## src/rtl/posit_enc_pkg.sv

```systemverilog
// Shared field widths, the NaR constant and the scheduler state encoding
// for the posit encoder scheduler.
package posit_enc_pkg;

  localparam int K_W     = 6;
  localparam int EXP_W   = 3;
  localparam int MANT_W  = 32;
  localparam int POSIT_W = 32;

  localparam logic [POSIT_W-1:0] POSIT_NAR = 32'h8000_0000;

  typedef enum logic [1:0] {
    ST_IDLE,
    ST_LAUNCH,
    ST_WAIT,
    ST_HOLD
  } state_t;

endpackage

```

## src/rtl/posit_enc_sched_if.sv

```systemverilog
// Request/result bundle between the arithmetic cores (master) and the
// encoder scheduler (slave).
interface posit_enc_sched_if #(
  parameter int NUM_REQ = 2,
  parameter int TAG_W   = 3
);
  import posit_enc_pkg::*;

  logic [NUM_REQ-1:0]         req_valid;
  logic [NUM_REQ-1:0]         req_ready;
  logic [NUM_REQ-1:0]         req_sign;
  logic [K_W*NUM_REQ-1:0]     req_k;
  logic [EXP_W*NUM_REQ-1:0]   req_exp;
  logic [MANT_W*NUM_REQ-1:0]  req_mant;

  logic                       res_valid;
  logic                       res_ready;
  logic [POSIT_W-1:0]         res_posit;
  logic [TAG_W-1:0]           res_tag;
  logic                       res_err;

  modport master (
    output req_valid, req_sign, req_k, req_exp, req_mant, res_ready,
    input  req_ready, res_valid, res_posit, res_tag, res_err
  );

  modport slave (
    input  req_valid, req_sign, req_k, req_exp, req_mant, res_ready,
    output req_ready, res_valid, res_posit, res_tag, res_err
  );

endinterface

```

## src/rtl/posit_enc_sched_rr_arbiter.sv

```systemverilog
// Round-robin arbiter: picks the first asserted request at or above ptr,
// wrapping from NUM_REQ-1 back to 0.
module rr_arbiter #(
  parameter int NUM_REQ = 2,
  parameter int IDX_W   = 1
) (
  input  logic [NUM_REQ-1:0] req,
  input  logic [IDX_W-1:0]   ptr,
  output logic [NUM_REQ-1:0] grant,
  output logic [IDX_W-1:0]   idx,
  output logic               found
);

  // rotating priority search starting at ptr
  always_comb begin
    int cand;
    grant = '0;
    idx   = '0;
    found = 1'b0;
    cand  = 0;
    for (int o = 0; o < NUM_REQ; o++) begin
      cand = int'(ptr) + o;
      if (cand >= NUM_REQ) cand = cand - NUM_REQ;
      if (!found && req[cand]) begin
        found       = 1'b1;
        grant[cand] = 1'b1;
        idx         = IDX_W'(cand);
      end
    end
  end

endmodule

```

## src/rtl/posit_enc_sched.sv

```systemverilog
// Shares one posit encoder between NUM_REQ producers: arbitrates, latches
// the winner's fields, runs the encoder start/done handshake and returns
// the tagged posit on the result port.
// Optional build macro POSIT_ENC_WDOG_EN adds an encoder watchdog that
// aborts a hung run with NaR and res_err=1.
//
//   state  | meaning
//   IDLE   | arbitrating, req_ready offered to the grant
//   LAUNCH | operands latched, enc_start high for this one cycle
//   WAIT   | waiting for enc_done (or watchdog limit)
//   HOLD   | result presented until res_ready
module posit_enc_sched
  import posit_enc_pkg::*;
#(
  parameter int NUM_REQ     = 2,
  parameter int TAG_W       = 3,
  parameter int WDOG_CYCLES = 63
) (
  input  logic                clk,
  input  logic                rst,
  posit_enc_sched_if.slave    bus,
  output logic                busy,
  output logic                enc_rst_n,
  output logic                enc_start,
  output logic                enc_sign,
  output logic [K_W-1:0]      enc_k,
  output logic [EXP_W-1:0]    enc_exp,
  output logic [MANT_W-1:0]   enc_mant,
  input  logic [POSIT_W-1:0]  enc_p,
  input  logic                enc_done
);

  localparam int IDX_W = (NUM_REQ > 1) ? $clog2(NUM_REQ) : 1;

  state_t             state, state_nxt;
  logic [IDX_W-1:0]   rr_ptr, gnt_idx;
  logic [NUM_REQ-1:0] gnt;
  logic               gnt_found;
  logic               wdog_fire;
  logic [POSIT_W-1:0] res_posit_q;
  logic [TAG_W-1:0]   res_tag_q;

  rr_arbiter #(.NUM_REQ(NUM_REQ), .IDX_W(IDX_W)) u_arb (
    .req   (bus.req_valid),
    .ptr   (rr_ptr),
    .grant (gnt),
    .idx   (gnt_idx),
    .found (gnt_found)
  );

  // next-state and handshake decode
  always_comb begin
    state_nxt     = state;
    bus.req_ready = '0;
    enc_start     = 1'b0;
    case (state)
      ST_IDLE: begin
        bus.req_ready = gnt;
        if (gnt_found) state_nxt = ST_LAUNCH;
      end
      ST_LAUNCH: begin
        enc_start = 1'b1;
        state_nxt = ST_WAIT;
      end
      ST_WAIT: begin
        if (enc_done || wdog_fire) state_nxt = ST_HOLD;
      end
      ST_HOLD: begin
        if (bus.res_ready) state_nxt = ST_IDLE;
      end
      default: state_nxt = ST_IDLE;
    endcase
  end

  assign busy          = (state != ST_IDLE);
  assign bus.res_valid = (state == ST_HOLD);
  assign bus.res_posit = res_posit_q;
  assign bus.res_tag   = res_tag_q;

  // state, pointer, operand and result registers
  always_ff @(posedge clk) begin
    if (rst) begin
      state       <= ST_IDLE;
      rr_ptr      <= '0;
      res_posit_q <= '0;
      res_tag_q   <= '0;
      enc_sign    <= 1'b0;
      enc_k       <= '0;
      enc_exp     <= '0;
      enc_mant    <= '0;
    end else begin
      state <= state_nxt;
      if (state == ST_IDLE && gnt_found) begin
        enc_sign  <= bus.req_sign[gnt_idx];
        enc_k     <= bus.req_k[K_W*int'(gnt_idx) +: K_W];
        enc_exp   <= bus.req_exp[EXP_W*int'(gnt_idx) +: EXP_W];
        enc_mant  <= bus.req_mant[MANT_W*int'(gnt_idx) +: MANT_W];
        res_tag_q <= TAG_W'(gnt_idx);
        if (int'(gnt_idx) == NUM_REQ - 1) rr_ptr <= '0;
        else                              rr_ptr <= gnt_idx + 1'b1;
      end
      if (state == ST_WAIT && enc_done) res_posit_q <= enc_p;
      else if (wdog_fire)               res_posit_q <= POSIT_NAR;
    end
  end

  // encoder reset follows rst one cycle late; a watchdog abort pulses it
  always_ff @(posedge clk) begin
    enc_rst_n <= !rst && !wdog_fire;
  end

`ifdef POSIT_ENC_WDOG_EN
  localparam int WC_W = $clog2(WDOG_CYCLES + 1);
  logic [WC_W-1:0] wdog_cnt;
  logic            res_err_q;

  // counts WAIT cycles; cleared while launching
  always_ff @(posedge clk) begin
    if (rst || state == ST_LAUNCH) wdog_cnt <= '0;
    else if (state == ST_WAIT)     wdog_cnt <= wdog_cnt + 1'b1;
  end

  // enc_done on the limit cycle wins over the abort
  assign wdog_fire = (state == ST_WAIT) && !enc_done &&
                     (wdog_cnt == WC_W'(WDOG_CYCLES - 1));

  // error flag travels with the result it describes
  always_ff @(posedge clk) begin
    if (rst)                          res_err_q <= 1'b0;
    else if (state == ST_WAIT && enc_done) res_err_q <= 1'b0;
    else if (wdog_fire)               res_err_q <= 1'b1;
  end

  assign bus.res_err = res_err_q;
`else
  assign wdog_fire   = 1'b0;
  assign bus.res_err = 1'b0;
`endif

endmodule

```

## src/flat_wrapper.sv

```systemverilog
// flat-port wrapper written by rule: the top's interface ports become plain ports
module posit_enc_sched_flat import posit_enc_pkg::*;
#(
  parameter int NUM_REQ     = 2,
  parameter int TAG_W       = 3,
  parameter int WDOG_CYCLES = 63
)
  (clk, rst, busy, enc_rst_n, enc_start, enc_sign, enc_k, enc_exp, enc_mant, enc_p, enc_done, bus_req_valid, bus_req_sign, bus_req_k, bus_req_exp, bus_req_mant, bus_res_ready, bus_req_ready, bus_res_valid, bus_res_posit, bus_res_tag, bus_res_err);
  posit_enc_sched_if #(.NUM_REQ(NUM_REQ), .TAG_W(TAG_W)) bus_i ();
  input  logic clk;
  input  logic rst;
  output logic busy;
  output logic enc_rst_n;
  output logic enc_start;
  output logic enc_sign;
  output logic [K_W-1:0] enc_k;
  output logic [EXP_W-1:0] enc_exp;
  output logic [MANT_W-1:0] enc_mant;
  input  logic [POSIT_W-1:0] enc_p;
  input  logic enc_done;
  input wire logic [$bits(bus_i.req_valid)-1:0] bus_req_valid;
  input wire logic [$bits(bus_i.req_sign)-1:0] bus_req_sign;
  input wire logic [$bits(bus_i.req_k)-1:0] bus_req_k;
  input wire logic [$bits(bus_i.req_exp)-1:0] bus_req_exp;
  input wire logic [$bits(bus_i.req_mant)-1:0] bus_req_mant;
  input wire logic [$bits(bus_i.res_ready)-1:0] bus_res_ready;
  output wire logic [$bits(bus_i.req_ready)-1:0] bus_req_ready;
  output wire logic [$bits(bus_i.res_valid)-1:0] bus_res_valid;
  output wire logic [$bits(bus_i.res_posit)-1:0] bus_res_posit;
  output wire logic [$bits(bus_i.res_tag)-1:0] bus_res_tag;
  output wire logic [$bits(bus_i.res_err)-1:0] bus_res_err;
  assign bus_i.req_valid = bus_req_valid;
  assign bus_i.req_sign = bus_req_sign;
  assign bus_i.req_k = bus_req_k;
  assign bus_i.req_exp = bus_req_exp;
  assign bus_i.req_mant = bus_req_mant;
  assign bus_i.res_ready = bus_res_ready;
  assign bus_req_ready = bus_i.req_ready;
  assign bus_res_valid = bus_i.res_valid;
  assign bus_res_posit = bus_i.res_posit;
  assign bus_res_tag = bus_i.res_tag;
  assign bus_res_err = bus_i.res_err;
  posit_enc_sched #(.NUM_REQ(NUM_REQ), .TAG_W(TAG_W), .WDOG_CYCLES(WDOG_CYCLES)) u_core (.clk(clk), .rst(rst), .bus(bus_i), .busy(busy), .enc_rst_n(enc_rst_n), .enc_start(enc_start), .enc_sign(enc_sign), .enc_k(enc_k), .enc_exp(enc_exp), .enc_mant(enc_mant), .enc_p(enc_p), .enc_done(enc_done));
endmodule
```

## config.mk

```make
export PLATFORM = ihp-sg13g2
export DESIGN_NAME = posit_enc_sched_flat
export DESIGN_NICKNAME = d
export VERILOG_FILES = /design/src/rtl/posit_enc_pkg.sv /design/src/rtl/posit_enc_sched_if.sv /design/src/rtl/posit_enc_sched_rr_arbiter.sv /design/src/rtl/posit_enc_sched.sv /design/src/flat_wrapper.sv
export SDC_FILE = /design/constraint.sdc
export NUM_CORES = 1
export LEC_CHECK = 0
export ABC_AREA = 1
export BUFFER_PORTS_ARGS = -buffer_cell sg13g2_buf_2
export CAP_MARGIN = 15
export CELL_PAD_IN_SITES_DETAIL_PLACEMENT = 1
export CELL_PAD_IN_SITES_GLOBAL_PLACEMENT = 2
export CORE_MARGIN = 22
export CORE_UTILIZATION = 33
export CTS_BUF_LIST = sg13g2_buf_4
export DETAILED_ROUTE_END_ITERATION = 10
export MAX_ROUTING_LAYER = Metal4
export PLACE_DENSITY = 0.91
export RECOVER_POWER = 50
export SYNTH_ARGS = -nofsm -noshare
export SYNTH_HDL_FRONTEND = slang
export SYNTH_SLANG_ARGS = --single-unit
export TNS_END_PERCENT = 20
```

## constraint.sdc

```tcl
create_clock -name clk -period 2.6 [get_ports clk]
set_input_delay 0.26 -clock clk [delete_from_list [all_inputs] [get_ports clk]]
set_output_delay 0.26 -clock clk [all_outputs]
set_load 0.01 [all_outputs]
```

## ihp-sg13g2_excerpts/config.mk

```make
# From ihp-sg13g2/config.mk (excerpt)
# The design's config.mk overrides what is set with ?=.
export DONT_USE_CELLS += \
sg13g2_lgcp_1 \
sg13g2_sighold \
sg13g2_slgcp_1 \
sg13g2_dfrbp_2
export IO_PLACER_V ?= Metal2
export IO_PLACER_H ?= Metal3
export CORE_MARGIN ?= 17.5
export PLACE_DENSITY ?= 0.65
export MIN_ROUTING_LAYER    ?= Metal2
export MAX_ROUTING_LAYER    ?= Metal5
```

## ihp-sg13g2_excerpts/tech.lef

```lef
# From ihp-sg13g2/lef/sg13g2_tech.lef (excerpt)
LAYER Metal2
  TYPE ROUTING ;
  DIRECTION VERTICAL ;
  PITCH 0.48 ;
  WIDTH 0.20 ;
END Metal2
LAYER Metal3
  TYPE ROUTING ;
  DIRECTION HORIZONTAL ;
  PITCH 0.42 ;
  WIDTH 0.20 ;
END Metal3
LAYER Metal4
  TYPE ROUTING ;
  DIRECTION VERTICAL ;
  PITCH 0.48 ;
  WIDTH 0.20 ;
END Metal4
LAYER Metal5
  TYPE ROUTING ;
  DIRECTION HORIZONTAL ;
  PITCH 0.42 ;
  WIDTH 0.20 ;
END Metal5
# From ihp-sg13g2/lef/sg13g2_stdcell.lef (excerpt)
SITE CoreSite
  CLASS CORE ;
  SIZE 0.48 BY 3.78 ;
END CoreSite
```

## ihp-sg13g2_excerpts/setRC.tcl

```tcl
# From ihp-sg13g2/setRC.tcl (excerpt)
# Resistance in kohm and capacitance in pF, per um of wire. Final timing uses extracted values instead.
set_layer_rc -layer Metal2 -resistance 2.53519E-03 -capacitance 1.69121E-04
set_layer_rc -layer Metal3 -resistance 1.54329E-03 -capacitance 1.82832E-04
set_layer_rc -layer Metal4 -resistance 6.31424E-04 -capacitance 1.66454E-04
set_layer_rc -layer Metal5 -resistance 6.84051E-04 -capacitance 8.57431E-05
set_wire_rc -signal -resistance 2.07259E-03 -capacitance 1.73072E-04
set_wire_rc -clock -resistance 2.48603E-03 -capacitance 1.44812E-04
```

## ihp-sg13g2_excerpts/cells.lib

```liberty
/* An excerpt, not the whole library; the values are those that the flow read. It holds, for a
   selection of cell families, the type with the most instances after synthesis of the first run. It
   also covers part of the worst setup path after layout of the first run. Delay tables are given
   for some arcs of that path, cut to the rows and columns near its slews and loads. The other
   tables are samples, cut to their first index points. Everything else is left out. */
/* ihp-sg13g2/lib/sg13g2_stdcell_typ_1p20V_25C.lib */
library (sg13g2_stdcell_typ_1p20V_25C) {
  delay_model : table_lookup;
  capacitive_load_unit (1,pf);
  leakage_power_unit : "1pW";
  time_unit : "1ns";
  voltage_unit : "1V";
  input_threshold_pct_fall : 50;
  input_threshold_pct_rise : 50;
  nom_temperature : 25;
  nom_voltage : 1.2;
  output_threshold_pct_fall : 50;
  output_threshold_pct_rise : 50;
  slew_lower_threshold_pct_fall : 20;
  slew_lower_threshold_pct_rise : 20;
  slew_upper_threshold_pct_fall : 80;
  slew_upper_threshold_pct_rise : 80;
  operating_conditions (sg13g2_stdcell_typ_1p20V_25C) {
    process : 1;
    temperature : 25;
    voltage : 1.2;
  }
  lu_table_template (TIMING_DELAY_7x7ds1) {
    variable_1 : input_net_transition;
    variable_2 : total_output_net_capacitance;
  }
  power_lut_template (passive_POWER_7x1ds1) {
    variable_1 : input_transition_time;
  }
  cell (sg13g2_a21oi_1) {
    area : 9.072;
    cell_leakage_power : 114.477;
    pin (Y) {
      direction : "output";
      function : "!((A1*A2)+B1)";
      max_capacitance : 0.3;
    }
    pin (A1) {
      direction : "input";
      capacitance : 0.00301392;
    }
    pin (A2) {
      direction : "input";
      capacitance : 0.00304949;
    }
    pin (B1) {
      direction : "input";
      capacitance : 0.00287829;
    }
  }
  cell (sg13g2_buf_1) {
    area : 7.2576;
    pin (X) {
      direction : "output";
      function : "A";
      max_capacitance : 0.3;
      timing () {
        related_pin : "A";
        timing_sense : positive_unate;
        timing_type : combinational;
        cell_rise (TIMING_DELAY_7x7ds1) {
          index_1 ("0.0966, 0.174, 0.3294, 0.6408");
          index_2 ("0.0234, 0.039");
          values ( \
            "0.149228, 0.192875", \
            "0.170779, 0.214343", \
            "0.202704, 0.246186", \
            "0.249008, 0.292117" \
          );
        }
      }
    }
    pin (A) {
      direction : "input";
      capacitance : 0.00226339;
    }
  }
  cell (sg13g2_dfrbpq_1) {
    area : 48.9888;
    cell_leakage_power : 510.516;
    pin (Q) {
      direction : "output";
      function : "IQ";
      max_capacitance : 0.3;
      timing () {
        related_pin : "CLK";
        timing_sense : non_unate;
        timing_type : rising_edge;
        cell_fall (TIMING_DELAY_7x7ds1) {
          index_1 ("0.0186, 0.0966, 0.174");
          index_2 ("0.0234, 0.039");
          values ( \
            "0.209118, 0.243731", \
            "0.246853, 0.281603", \
            "0.272107, 0.306819" \
          );
        }
      }
    }
    pin (CLK) {
      direction : "input";
      capacitance : 0.00276968;
      internal_power () {
        rise_power (passive_POWER_7x1ds1) {
          index_1 ("0.0186, 0.0966, 0.174");
          values ( \
            "0.0110468, 0.0106605, 0.0106869" \
          );
        }
      }
    }
    pin (D) {
      direction : "input";
      capacitance : 0.00141962;
    }
    pin (RESET_B) {
      direction : "input";
      capacitance : 0.00508666;
    }
    ff (IQ,IQN) {
      clear : "RESET_B'";
      clocked_on : "CLK";
      next_state : "D";
    }
  }
  cell (sg13g2_inv_1) {
    area : 5.4432;
    cell_leakage_power : 63.0032;
    pin (Y) {
      direction : "output";
      function : "!(A)";
      max_capacitance : 0.3;
    }
    pin (A) {
      direction : "input";
      capacitance : 0.00286745;
    }
  }
  cell (sg13g2_nand2_1) {
    area : 7.2576;
    pin (Y) {
      direction : "output";
      function : "!(A*B)";
      max_capacitance : 0.3;
      timing () {
        related_pin : "A";
        timing_sense : negative_unate;
        timing_type : combinational;
        cell_rise (TIMING_DELAY_7x7ds1) {
          index_1 ("0.0966, 0.174, 0.3294");
          index_2 ("0.001, 0.0234, 0.039");
          values ( \
            "0.0437056, 0.129513, 0.174291", \
            "0.0541793, 0.163308, 0.213434", \
            "0.0673349, 0.215685, 0.278617" \
          );
        }
      }
    }
    pin (A) {
      direction : "input";
      capacitance : 0.00288593;
    }
    pin (B) {
      direction : "input";
      capacitance : 0.00297812;
    }
  }
  cell (sg13g2_nand3_1) {
    area : 9.072;
    cell_leakage_power : 87.1848;
    pin (Y) {
      direction : "output";
      function : "!(A*B*C)";
      max_capacitance : 0.3;
      timing () {
        related_pin : "C";
        timing_sense : negative_unate;
        timing_type : combinational;
        cell_fall (TIMING_DELAY_7x7ds1) {
          index_1 ("0.0186, 0.0966, 0.174, 0.3294");
          index_2 ("0.001, 0.0234");
          values ( \
            "0.0571511, 0.192513", \
            "0.0828929, 0.223763", \
            "0.099889, 0.250183", \
            "0.123249, 0.295429" \
          );
        }
      }
    }
    pin (A) {
      direction : "input";
      capacitance : 0.00287977;
    }
    pin (B) {
      direction : "input";
      capacitance : 0.00300949;
    }
    pin (C) {
      direction : "input";
      capacitance : 0.00297917;
    }
  }
  cell (sg13g2_nor2b_1) {
    area : 9.072;
    cell_leakage_power : 130.258;
    pin (Y) {
      direction : "output";
      function : "!(A+!B_N)";
      max_capacitance : 0.3;
      timing () {
        related_pin : "A";
        timing_sense : negative_unate;
        timing_type : combinational;
        cell_fall (TIMING_DELAY_7x7ds1) {
          index_1 ("0.0186, 0.0966");
          index_2 ("0.001, 0.0234, 0.039");
          values ( \
            "0.0218649, 0.0737125, 0.108211", \
            "0.0430792, 0.119788, 0.157283" \
          );
        }
      }
    }
    pin (A) {
      direction : "input";
      capacitance : 0.00292348;
    }
    pin (B_N) {
      direction : "input";
      capacitance : 0.00226593;
    }
  }
}
```

* Word level (Yosys, flattened, before mapping)
Cells that the tools add are included.
Word-level totals: register bits after elaboration 79, output and inout bits 84, word-level logic and storage cells 70, input bits 122
Operators by class: multiplexer cells 28, bitwise gates (word level) 1, reduce and logical (&&, ||, !) cells 10, multiply operators 2, magnitude comparators 7, equality and inequality tests 6, shift operators 3, $add $sub $neg 4
Operators with widths (count):
- $mux W32 | 3
- $ge A32 B1 Y1 const B | 2
- $lt A32 B3 Y1 const B | 2
- $shiftx A64 B7 Y32 | 1
- $shiftx A12 B32 Y6 | 1
- $shiftx A6 B32 Y3 | 1
- $mux W1 | 16
- $mux W2 | 6
- $pmux W2 S4 | 1
- $mul A2 B1 Y3 const A | 2
- $logic_and A1 B1 Y1 | 5
- $eq A2 B2 Y1 const B | 2
- $ne A2 B2 Y1 const B | 2
- $reduce_and A3 Y1 | 1
- $sub A1 B2 Y3 const B | 1
- $sub A2 B2 Y3 const B | 1
- $add A1 B1 Y2 const B | 1
- $demux W1 S1 | 2
- $eq A2 B1 Y1 const B | 1
- $ge A1 B2 Y1 const B | 1
- $ge A2 B2 Y1 const B | 1
- $logic_not A1 Y1 | 2
- $logic_not A2 Y1 | 1
- $lt A1 B2 Y1 const B | 1
- other kinds (4) | 4

* Depth between registers and ports, before layout
Gate-level depths: netlist of the first run.
depth after elaboration 11, gate-level depth with buffers 9, gate-level depth less buffers 7

* Modules after synthesis
Synthesis of the first run repeated with hierarchy kept, for this count alone.
Second synthesis, totals: cells, all modules 506, area total of the unflattened synthesis 7359.2 µm²
Modules (own cells, without submodules):
- posit_enc_sched | area an instance 7297.5 µm², sequential area each 3870.1 µm², instances 1, cells each 499
- rr_arbiter | area an instance 61.7 µm², sequential area each 0.0 µm², instances 1, cells each 7

* Worst setup path after synthesis of the first run
OpenSTA, ideal clock, no wires.
path kind input to output, from in bus_req_valid[0], to out bus_req_ready[0], slack 1.643 ns, data arrival time 0.697 ns, data required time 2.340 ns, path buffers 1, stages on the path 5, path through inv_2 > a21oi_2 > buf_8 > nand2_1 > inv_1
On the way: longest elaborated chain between the ends 8, elaborated cells on any way between the ends 13, classes of those cells mux: 10; bitwise: 1; reduce/logical: 2
RTL lines:
- start: declaration | RTL line flat_wrapper.sv:21 | input wire logic [$bits(bus_i.req_valid)-1:0] bus_req_valid;
- $mux W1 (not written as such) (3 in series) | RTL line posit_enc_sched_rr_arbiter.sv:24 | if (!found && req[cand]) begin
- $mux W1 | RTL line posit_enc_sched_rr_arbiter.sv:24
- $logic_not A1 Y1 | RTL line posit_enc_sched_rr_arbiter.sv:24
- $logic_and A1 B1 Y1 | RTL line posit_enc_sched_rr_arbiter.sv:24
- $mux W2 (*) | RTL line posit_enc_sched_rr_arbiter.sv:24
- $mux W2 (*) | RTL line posit_enc_sched.sv:56 | case (state)
- end: declaration | RTL line flat_wrapper.sv:27 | output wire logic [$bits(bus_i.req_ready)-1:0] bus_req_ready;
Every way passes the cells marked *; elsewhere a longest branch is shown, timed or not. The select of a mux whose other input is x is not followed.

* Worst setup path in the final report of the first run
from reg u_core.state[0], to reg u_core.enc_mant[21]
On the way: longest elaborated chain between the ends 2
RTL lines:
- start: declaration | RTL line posit_enc_sched.sv:35 | state_t state, state_nxt;
- start signal: assignment | RTL line posit_enc_sched.sv:92 | state <= state_nxt;
- $logic_not A2 Y1 | RTL line posit_enc_sched.sv:93 | if (state == ST_IDLE && gnt_found) begin
- $logic_and A1 B1 Y1 | RTL line posit_enc_sched.sv:93
- end signal: assignment | RTL line posit_enc_sched.sv:97 | enc_mant <= bus.req_mant[MANT_W*int'(gnt_idx) +: MANT_W];
- end: declaration | RTL line posit_enc_sched.sv:28 | output logic [MANT_W-1:0] enc_mant,
No other way between the ends. A chain may end at the register's enable or synchronous reset.

* The excerpt's cells in the synthesized netlist of the first run
Instances and area:
- nand3_1 | count 85, total area 771.1 µm²
- nor2b_1 | count 84, total area 762.0 µm²
- dfrbpq_1 | count 79, total area 3870.1 µm²
- nand2_1 | count 53, total area 384.7 µm²
- inv_1 | count 40, total area 217.7 µm²
- a21oi_1 | count 35, total area 317.5 µm²
- buf_1 | count 10, total area 72.6 µm²
- types not in the excerpt (15) | count 115, total area 1493.3 µm²
- total | count 501, total area 7889.0 µm²

* Slew, load and delay along the final worst setup path of the first run
Loads are pin plus wire capacitance. Wire resistance can move a delay away from a plain table lookup.
Start of the path: path kind register to register, launch clock arrival 0.2929 ns
Arc by arc:
- dfrbpq_1 | arc CLK to Q, transitions rise to fall, wire delay to the input 0.0000 ns, input transition 0.0444 ns, fanout 5, output load 0.0260 pF, cell delay 0.2274 ns
- nor2_2 | arc A to Y, transitions fall to rise, wire delay to the input 0.0002 ns, input transition 0.0856 ns, fanout 7, output load 0.0405 pF, cell delay 0.1823 ns
- buf_1 | arc A to X, transitions rise to rise, wire delay to the input 0.0005 ns, input transition 0.1810 ns, fanout 6, output load 0.0284 pF, cell delay 0.1860 ns
- buf_1 | arc A to X, transitions rise to rise, wire delay to the input 0.0003 ns, input transition 0.1225 ns, fanout 8, output load 0.0323 pF, cell delay 0.1809 ns
- buf_1 | arc A to X, transitions rise to rise, wire delay to the input 0.0007 ns, input transition 0.1377 ns, fanout 6, output load 0.0240 pF, cell delay 0.1623 ns
- buf_1 | arc A to X, transitions rise to rise, wire delay to the input 0.0001 ns, input transition 0.1045 ns, fanout 7, output load 0.0285 pF, cell delay 0.1654 ns
- nand3_1 | arc C to Y, transitions rise to fall, wire delay to the input 0.0004 ns, input transition 0.1222 ns, fanout 1, output load 0.0082 pF, cell delay 0.1346 ns
- nand2_1 | arc A to Y, transitions fall to rise, wire delay to the input 0.0001 ns, input transition 0.0996 ns, fanout 1, output load 0.0058 pF, cell delay 0.0629 ns
- nor2b_1 | arc A to Y, transitions rise to fall, wire delay to the input 0.0001 ns, input transition 0.0480 ns, fanout 1, output load 0.0038 pF, cell delay 0.0374 ns
- nor2b_1 | arc A to Y, transitions fall to rise, wire delay to the input 0.0000 ns, input transition 0.0272 ns, fanout 1, output load 0.0033 pF, cell delay 0.0517 ns
At the end point: data arrival time 1.6862 ns, data required time 2.7731 ns, slack 1.0869 ns

==> results of run 1 <==
[power by group]
part	switching, mW	internal (mW)	total [mW]
logic	0.334	0.223	0.557
registers	0.0501	1.80	1.85
clock network	0.263	0.239	0.502
total	0.647	2.26	2.91
[kinds of logic (layout without fill, tap and decap cells)]
logic type,after synthesis,in the layout,synth area share
flip-flops,79,79,0.491
buffers and inverters,83,318,0.122
AND/OR/NAND/NOR,267,267,0.304
other,2,82,0.00184
AO/OA/AOI/OAI,70,70,0.0819
[worst paths after layout]
| kind | end | cells past startpoint |
|---|---|---|
| hold / removal | u_core.state[1]$_SDFFE_PP0P_ | 2 |
| hold reg to reg | u_core.bus.res_tag[0]$_SDFFE_PP0P_ | 2 |
| setup reg to reg | u_core.enc_mant[21]$_SDFFE_PP0P_ | 9 |
| setup / recovery | u_core.enc_mant[21]$_SDFFE_PP0P_ | 9 |
[flip-flops by register name, summed over array words and instances (netlist names)]
register and cells:
u_core.enc_k 6, u_core.bus.res_posit 32, u_core.bus.res_tag 1, u_core.enc_rst_n 1, u_core.rr_ptr 1, u_core.enc_exp 3, u_core.state 2, u_core.enc_sign 1
u_core.enc_mant 32
[worst max-delay path, cell delays in order, from the launching register on]
cell	delay [ns]
dfrbpq_1	0.23
nor2_2	0.18
buf_1	0.19
buf_1	0.18
buf_1	0.16
buf_1	0.17
nand3_1	0.13
nand2_1	0.06
nor2b_1	0.04
nor2b_1	0.05
[cell type report]
cell class | count | share of cell area
clock buffer | 17 | 0.0245
clock inverter | 1 | 0.000539
inverter | 42 | 0.0230
multi-input combinational | 337 | 0.302
sequential | 79 | 0.383
tie | 82 | 0.0590
timing repair buffer | 258 | 0.208
[through the flow]
step | hold WS, ns | power [mW] | std cells | cell area, um2
CTS | 0.0939 | 2.96 | 816 | 10200
global route | 0.0704 | 3.06 | 816 | 10100
floorplan | 0.291 | 2.28 | 581 | 8470
global placement | 0.304 | 2.43 | 798 | 9980
finish | 0.113 | 2.91 | 816 | 10100
detailed placement | 0.321 | 2.46 | 798 | 9980
[metal layers]
metal   part of all wire  vias up  global-route usage  wire [um]
Metal4            0.0072        0                   0        155
Metal3              0.48       25               0.122      10300
Metal1                 -     2209                   -          -
Metal2              0.52     1760               0.174      11200
Metal5                 0        -                   -          0
[Yosys cell counts (2+ instances only)]
library cell,count,area [um2]
a21oi_1,35,318
nor2b_1,84,762
inv_2,2,14.5
dfrbpq_1,79,3870
a21oi_2,2,29.0
buf_8,14,330
buf_16,4,181
nor2_1,2,14.5
buf_1,10,72.6
nand2_1,53,385
buf_2,8,72.6
buf_4,5,72.6
o21ai_1,33,299
nand2_2,39,425
inv_1,40,218
nand3_1,85,771
==> flow_metrics.tcl, run 1 <==
set metrics [dict create \
    hold_viol 0 \
    maxSlewViolCount 0 \
    viasPerCell 4.89 \
    synth_area_um2 7890 \
    portBuffers 202 \
    setup_ws_ns 1.09 \
    r2r_setup_slack_ns 1.09 \
    initial_core_util 0.339 \
    cts_max_level 4 \
    synth_ff_type "dfrbpq_1" \
    tap_cells 0 \
    core_area_um2 23300 \
    die_w_um 199 \
    multi_input_area_um2 3040 \
    cts_sinks 79 \
    antenna_found_initial 0 \
    grt_max_degree 17 \
    synth-seq-area-share 0.491 \
    period_needed_ns 1.51 \
    layout_commonest_cell "buf_1" \
    numCtsBuffers 17 \
    die_y_um 199 \
    final_nets 939 \
    pwr_density_cell_nw_per_um2 288 \
    irDropWorstVdd_uv 3420 \
    drt_wl_total_mm 21.6 \
    synth_seq_cells 79 \
    postCtsHoldBufs 0 \
    worstSetupPathType "reg2reg" \
    end_kind "register" \
    fin_skew_ns 0.00637 \
    ys_warn_count 1 \
    setup_viol 0 \
    grt.overflow.total 0 \
    worstPathArrival_ns 1.69 \
    gp_congestion 0.749 \
    drtIter0Drc 163 \
    synth.avg_cell_area_um2 15.7 \
    relSlewSlack 0.900 \
    dieArea_um2 39400 \
    setup_tns_ns 0 \
    grt_pass1_wl_mm 31.7 \
    area_delta_synth_final_pct 27.9 \
    antenna_cells 0 \
    synth_cell_types 22 \
    rsz0062_at_grt "no" \
    tritoncts "done" \
    cts_setup_buffers 0 \
    drive_gt1_frac 0.228 \
    netlist_instances 501 \
    drt_pass1_iterations 4 \
    outcome "complete, but fails checks" \
    grt_usage 0.101 \
    num_rows 40 \
    ios 206 \
    remaining_drc_errors 0 \
    cts-root-buf "buf_4" \
    cp-start-kind "register" \
    grt_pass1_vias 4446 \
    regToRegStartpoint "u_core.state[0]$_SDFFE_PP0P_" \
    min_from "bus_res_ready" \
    fillCellCount 1790 \
    drv_fanout 1 \
    ant_nets 0 \
    final_cell_mix "buf_1 (133), buf_2 (125), nand3_1 (85), nor2b_1 (84)" \
    clkTransAtPathRegs_ns 0.04 \
    maxCapViolations 0 \
    cts_resized 0 \
    critPathMaxFanout 8 \
    hp-class "in2reg" \
    crit_path_start "u_core.state[0]$_SDFFE_PP0P_" \
    wl_per_cell_um 26.4 \
    violations "max-fanout violations" \
    required_ns 2.77 \
    hpwl_mm 18.6 \
    fmax_mhz 661 \
    vias 3994 \
    final-seq-area_um2 3870 \
    tightest_slew_ns 0.251 \
    pre_cts_ws_ns 1.07 \
    p_leak_nw 780 \
    final_core_util 0.433 \
    clkLatencyLatePin_ns 0.30 \
    clockBufferDepth 2 \
    finalCritPeriodShare 0.582 \
]
(Power assumes the default switching activity.)
==> run 2: changes to the inputs <==
--- a/config.mk
+++ b/config.mk
@@ -5,17 +5,17 @@
 export SDC_FILE = /design/constraint.sdc
 export NUM_CORES = 1
 export LEC_CHECK = 0
-export ABC_AREA = 1
+export ABC_AREA = 0
 export BUFFER_PORTS_ARGS = -buffer_cell sg13g2_buf_2
 export CAP_MARGIN = 15
 export CELL_PAD_IN_SITES_DETAIL_PLACEMENT = 1
 export CELL_PAD_IN_SITES_GLOBAL_PLACEMENT = 2
 export CORE_MARGIN = 22
-export CORE_UTILIZATION = 33
+export CORE_UTILIZATION = 26
 export CTS_BUF_LIST = sg13g2_buf_4
 export DETAILED_ROUTE_END_ITERATION = 10
 export MAX_ROUTING_LAYER = Metal4
-export PLACE_DENSITY = 0.91
+export PLACE_DENSITY = 0.8
 export RECOVER_POWER = 50
 export SYNTH_ARGS = -nofsm -noshare
 export SYNTH_HDL_FRONTEND = slang
==> constraint.sdc (replaced) <==
create_clock -name clk -period 1.3 [get_ports clk]
set_input_delay 0.13 -clock clk [delete_from_list [all_inputs] [get_ports clk]]
set_output_delay 0.13 -clock clk [all_outputs]
set_load 0.01 [all_outputs]
==> flow_metrics.tcl, run 2 <==
set metrics [dict create \
    placed_area_um2 8860 \
    synth.top_cell.area_share 0.588 \
    ys_warn_count 1 \
    remaining_drc_errors 0 \
    tap_cells 0 \
    layout_commonest_cell "buf_2" \
    worstSetupPathType "reg2out" \
    critPathMaxFanout 8 \
    synth.most_common_cell "nand2_1" \
    worstPathArrival_ns 1.05 \
    maxSlewViolCount 0 \
    tritoncts "done" \
    synth.avg_cell_area_um2 18.2 \
    grt_pass1_wl_mm 32.7 \
    maxCapViolations 0 \
    die_w_um 203 \
    vias 3773 \
    netlist_instances 361 \
    drt_wl_total_mm 22.2 \
    finish.instance_area_um2 10200 \
    period_needed_ns 1.18 \
    gp_congestion 0.733 \
    synth_seq_cells 79 \
    pwr_density_cell_nw_per_um2 535 \
    outcome "complete, but fails checks" \
    finalCritPeriodShare 0.911 \
    viasPerCell 5.01 \
    cts_max_level 4 \
    hold_viol 0 \
    final-seq-area_um2 3870 \
    ant_nets 0 \
    die_y_um 203 \
    synth_area_leaders "dfrbpq_1 (59%), nand2_1 (12%), a21oi_1 (11%)" \
    total_power_mw 5.47 \
    p_leak_nw 893 \
    synth_ff_type "dfrbpq_1" \
    tightest_slew_ns 0.261 \
    cts-root-buf "buf_4" \
    clkLatencyLatePin_ns 0.30 \
    yosys.area.top_type "dfrbpq_1" \
    setup_tns_ns 0 \
    metal2_length_mm 12.6 \
    drv_fanout 1 \
    end_kind "primary output" \
    core_area_um2 24600 \
    grt_pass1_vias 4240 \
    hold_slack_ns 0.0333 \
    multi_input_area_um2 2110 \
    grt_usage 0.101 \
    required_ns 1.17 \
    fillCellCount 1781 \
    clockBufferDepth 2 \
    synth_cell_types 22 \
    grt.overflow.total 0 \
    drive_gt1_frac 0.222 \
    num_rows 41 \
    hp-class "in2reg" \
    fin_skew_ns 0.00569 \
    area_delta_synth_final_pct 55.5 \
    dr_wl_metal4_um 390 \
    fmax_mhz 844 \
    cp-start-kind "register" \
    ios 206 \
    initial_core_util 0.267 \
    final_nets 876 \
    rsz0062_at_grt "no" \
    topRoutingLayerUsed "Metal4" \
    antenna_cells 0 \
    irDropWorstVdd_uv 16100 \
    relSlewSlack 0.896 \
    antenna_found_initial 0 \
    synth_area_um2 6580 \
    portBuffers 202 \
    setup_viol 0 \
    synth-seq-area-share 0.588 \
    drt_pass1_iterations 4 \
    violations "max-fanout violations" \
    clkTransAtPathRegs_ns 0.05 \
    numCtsBuffers 17 \
    setup_ws_ns 0.115 \
    dieArea_um2 41200 \
    cts_sinks 79 \
    drtIter0Drc 132 \
    synthTopCellsByCount "nand2_1 (109), dfrbpq_1 (79), a21oi_1 (77)" \
    pre_cts_ws_ns 0.132 \
    hpwl_mm 17.3 \
    grt_max_degree 17 \
    routed-wl-metal3_mm 9.24 \
    wl_per_cell_um 29.5 \
    final_cell_mix "buf_2 (137), nand2_1 (109), buf_1 (109), tiehi (79), dfrbpq_1 (78)" \
]
[run 2: cell count changes after synthesis, moves of 5 or more]
cell	previous run	this run
a22oi_1	0	42
buf_1	10	15
nor2b_1	84	3
a21oi_1	35	77
nand3_1	85	0
nand2_1	53	109
inv_1	40	2
o21ai_1	33	1
nand2_2	39	0
[run 2: path summary, 6_finish.rpt]
path                            slack, ns                                  from                              endpoint  depth (start not counted)
worst max-delay path                 0.12          u_core.state[1]$_SDFFE_PP0P_                      bus_req_ready[1]                          4
worst min-delay path                 0.03                                   rst  u_core.bus.res_posit[3]$_SDFFE_PP0P_                          2
worst max register to register       0.14          u_core.state[1]$_SDFFE_PP0P_       u_core.enc_mant[4]$_SDFFE_PP0P_                          7
worst min register to register       0.30  u_core.bus.res_posit[8]$_SDFFE_PP0P_  u_core.bus.res_posit[8]$_SDFFE_PP0P_                          2
[run 2: cells by family after synthesis]
kind of cell,synth area share
and+or+nand+nor,0.143
AOI/OAI and AO/OA,0.177
DFF,0.588
buffers and inverters,0.0894
other,0.00221
[run 2: power breakdown]
part	total [mW]	switching [mW]	internal, mW
logic	0.870	0.431	0.439
registers	3.56	0.0601	3.50
clock network	1.04	0.561	0.478
total	5.47	1.05	4.42
[run 2: critical path: stages (launching register included)]
cell and delay [ns]:
dfrbpq_1 0.23, nor2_2 0.10, and3_2 0.20, buf_4 0.14, buf_2 0.10
[run 2: area by class of cell]
class | count | share of cell area
Sequential cell | 79 | 0.378
Timing Repair Buffer | 328 | 0.332
Multi-Input combinational cell | 244 | 0.206
Tie cell | 82 | 0.0581
Clock buffer | 17 | 0.0241
Inverter | 2 | 0.00106
Clock inverter | 1 | 0.000532
[run 2: through the flow]
step,utilization,cells
after floorplan,-,441
after global placement,0.360,657
after detailed placement,0.360,657
after CTS,0.417,746
after global routing,0.416,753
final,0.416,753
[run 2: what timing repair did]
action | CTS | global route
hold endpoints to repair | 71 | 4
endpoints found under the setup margin | 2 | 2
hold buffers | 71 | 4
resized for setup | 4 | 3
pin swaps | 0 | 1
setup buffers | 0 | 3
[run 2: layer usage]
metal / GRT usage / up-vias
Metal1: - / 2007
Metal2: 0.189 / 1724
Metal3: 0.110 / 42
Metal4: 0 / 0
Metal5: - / -
==> run 3: changes to the inputs <==
--- a/config.mk
+++ b/config.mk
@@ -15,7 +15,7 @@
 export CTS_BUF_LIST = sg13g2_buf_4
 export DETAILED_ROUTE_END_ITERATION = 10
 export MAX_ROUTING_LAYER = Metal4
-export PLACE_DENSITY = 0.8
+export PLACE_DENSITY = 0.83
 export RECOVER_POWER = 50
 export SYNTH_ARGS = -nofsm -noshare
 export SYNTH_HDL_FRONTEND = slang
==> flow_metrics.tcl, run 3 (same netlist as run 2, synthesis figures left out) <==
set metrics [dict create \
    die_w_um 203 \
    layout_commonest_cell "buf_2" \
    crit_path_start "u_core.state[0]$_SDFFE_PP0P_" \
    numCtsBuffers 17 \
    tightest_slew_ns 0.232 \
    dieArea_um2 41200 \
    drive_gt1_frac 0.218 \
    drt_wl_total_mm 22.1 \
    ios 206 \
    cts_sinks 79 \
    required_ns 1.17 \
    setup_ws_ns 0.122 \
    grt_usage 0.0994 \
    area_delta_synth_final_pct 56.5 \
    remaining_drc_errors 0 \
    cp-start-kind "register" \
    die_y_um 203 \
    relSlewSlack 0.908 \
    regToRegStartpoint "u_core.state[0]$_SDFFE_PP0P_" \
    tap_cells 0 \
    tritoncts "done" \
    irDropWorstVdd_uv 7480 \
    setup_tns_ns 0 \
    grt.overflow.total 0 \
    vias 3774 \
    final_core_util 0.418 \
    gp_congestion 0.752 \
    core_area_um2 24600 \
    final_nets 876 \
    dr_wl_metal4_um 497 \
    outcome "complete, but fails checks" \
    hold_slack_ns 0.0294 \
    routed-wl-metal3_mm 8.92 \
    clockBufferDepth 2 \
    hold_viol 0 \
    wl_per_cell_um 29.4 \
    grt_pass1_wl_mm 32.3 \
    metal2_length_mm 12.7 \
    rsz0062_at_grt "no" \
    maxSlewViolCount 0 \
    critPathMaxFanout 8 \
    clkLatencyLatePin_ns 0.30 \
    hp-class "in2reg" \
    cts_max_level 4 \
    initial_core_util 0.267 \
    final_cell_mix "buf_2 (128), buf_1 (113), nand2_1 (109), dfrbpq_1 (79), tiehi (79)" \
    critPathMaxStageDelay_ns 0.23 \
    setup_viol 0 \
    pre_cts_ws_ns 0.0971 \
    p_leak_nw 886 \
    drv_fanout 1 \
    fmax_mhz 849 \
    portBuffers 202 \
    clkTransAtPathRegs_ns 0.05 \
    drtIter0Drc 143 \
    maxCapViolations 0 \
    crit_slowest_cell "dfrbpq_1" \
    num_rows 41 \
    worstPathArrival_ns 1.05 \
    antenna_cells 0 \
    grt_max_degree 17 \
    end_kind "primary output" \
    pwr_density_cell_nw_per_um2 534 \
    antenna_found_initial 0 \
    fin_skew_ns 0.00780 \
    crit_path_cell_trace "nor2_2 > and3_2 > buf_4 > buf_2" \
    drt_pass1_iterations 4 \
    finalCritPeriodShare 0.906 \
    ant_nets 0 \
    worstSetupPathType "reg2out" \
    cts-root-buf "buf_4" \
    grt_pass1_vias 4129 \
    viasPerCell 5.01 \
    hpwl_mm 17.2 \
    violations "max-fanout violations" \
    fillCellCount 1783 \
    period_needed_ns 1.18 \
    min_from "enc_p[27]" \
]
==> run 3: final cells by class <==
cell class                      count  area, um2  share of cell area
Clock buffer                       17        247              0.0240
Clock inverter                      1       5.44            0.000529
Inverter                            2       10.9             0.00106
Multi-Input combinational cell    244       2110               0.205
Sequential cell                    79       3870               0.376
Tie cell                           82        595              0.0578
Timing Repair Buffer              328       3460               0.336
==> run 3: repair_timing <==
action / CTS / global route
pin swaps: 0 / 2
setup buffers: 0 / 1
setup endpoints to repair: 2 / 3
hold endpoints to repair: 68 / 6
gates cloned: 0 / 0
resized for setup: 2 / 2
hold buffers: 68 / 6
==> run 3: power by group <==
| part | switching (mW) | internal, mW |
|---|---|---|
| clock | 0.558 | 0.478 |
| combinational | 0.437 | 0.463 |
| sequential | 0.0593 | 3.50 |
| total | 1.05 | 4.44 |
==> run 3: metal layers <==
metal	up-vias	global-route usage	part of all wire
Metal3	55	0.104	0.40
Metal1	2005	-	-
Metal4	0	0	0.022
Metal5	-	-	0
Metal2	1714	0.193	0.57
==> run 3: final timing paths <==
kind	end	slack, ns	depth (start not counted)
min reg2reg	u_core.bus.res_posit[28]$_SDFFE_PP0P_	0.30	2
max	bus_req_ready[1]	0.12	4
max reg2reg	u_core.enc_mant[1]$_SDFFE_PP0P_	0.15	6
min	u_core.bus.res_posit[27]$_SDFFE_PP0P_	0.03	3
==> run 3: critical path: cells and delay by family, from the launching register on <==
family	cells	cell delay [ns]
simple gates	2	0.29
flops	1	0.23
buf+inv	2	0.24
==> run 3: through the flow <==
| stage | cells | power, mW | cell area, um2 |
|---|---|---|---|
| after floorplan | 441 | 4.03 | 7160 |
| after global routing | 753 | 5.76 | 10300 |
| after global placement | 660 | 4.37 | 8960 |
| after CTS | 746 | 5.59 | 10300 |
| final | 753 | 5.50 | 10300 |
| after detailed placement | 660 | 4.40 | 8960 |
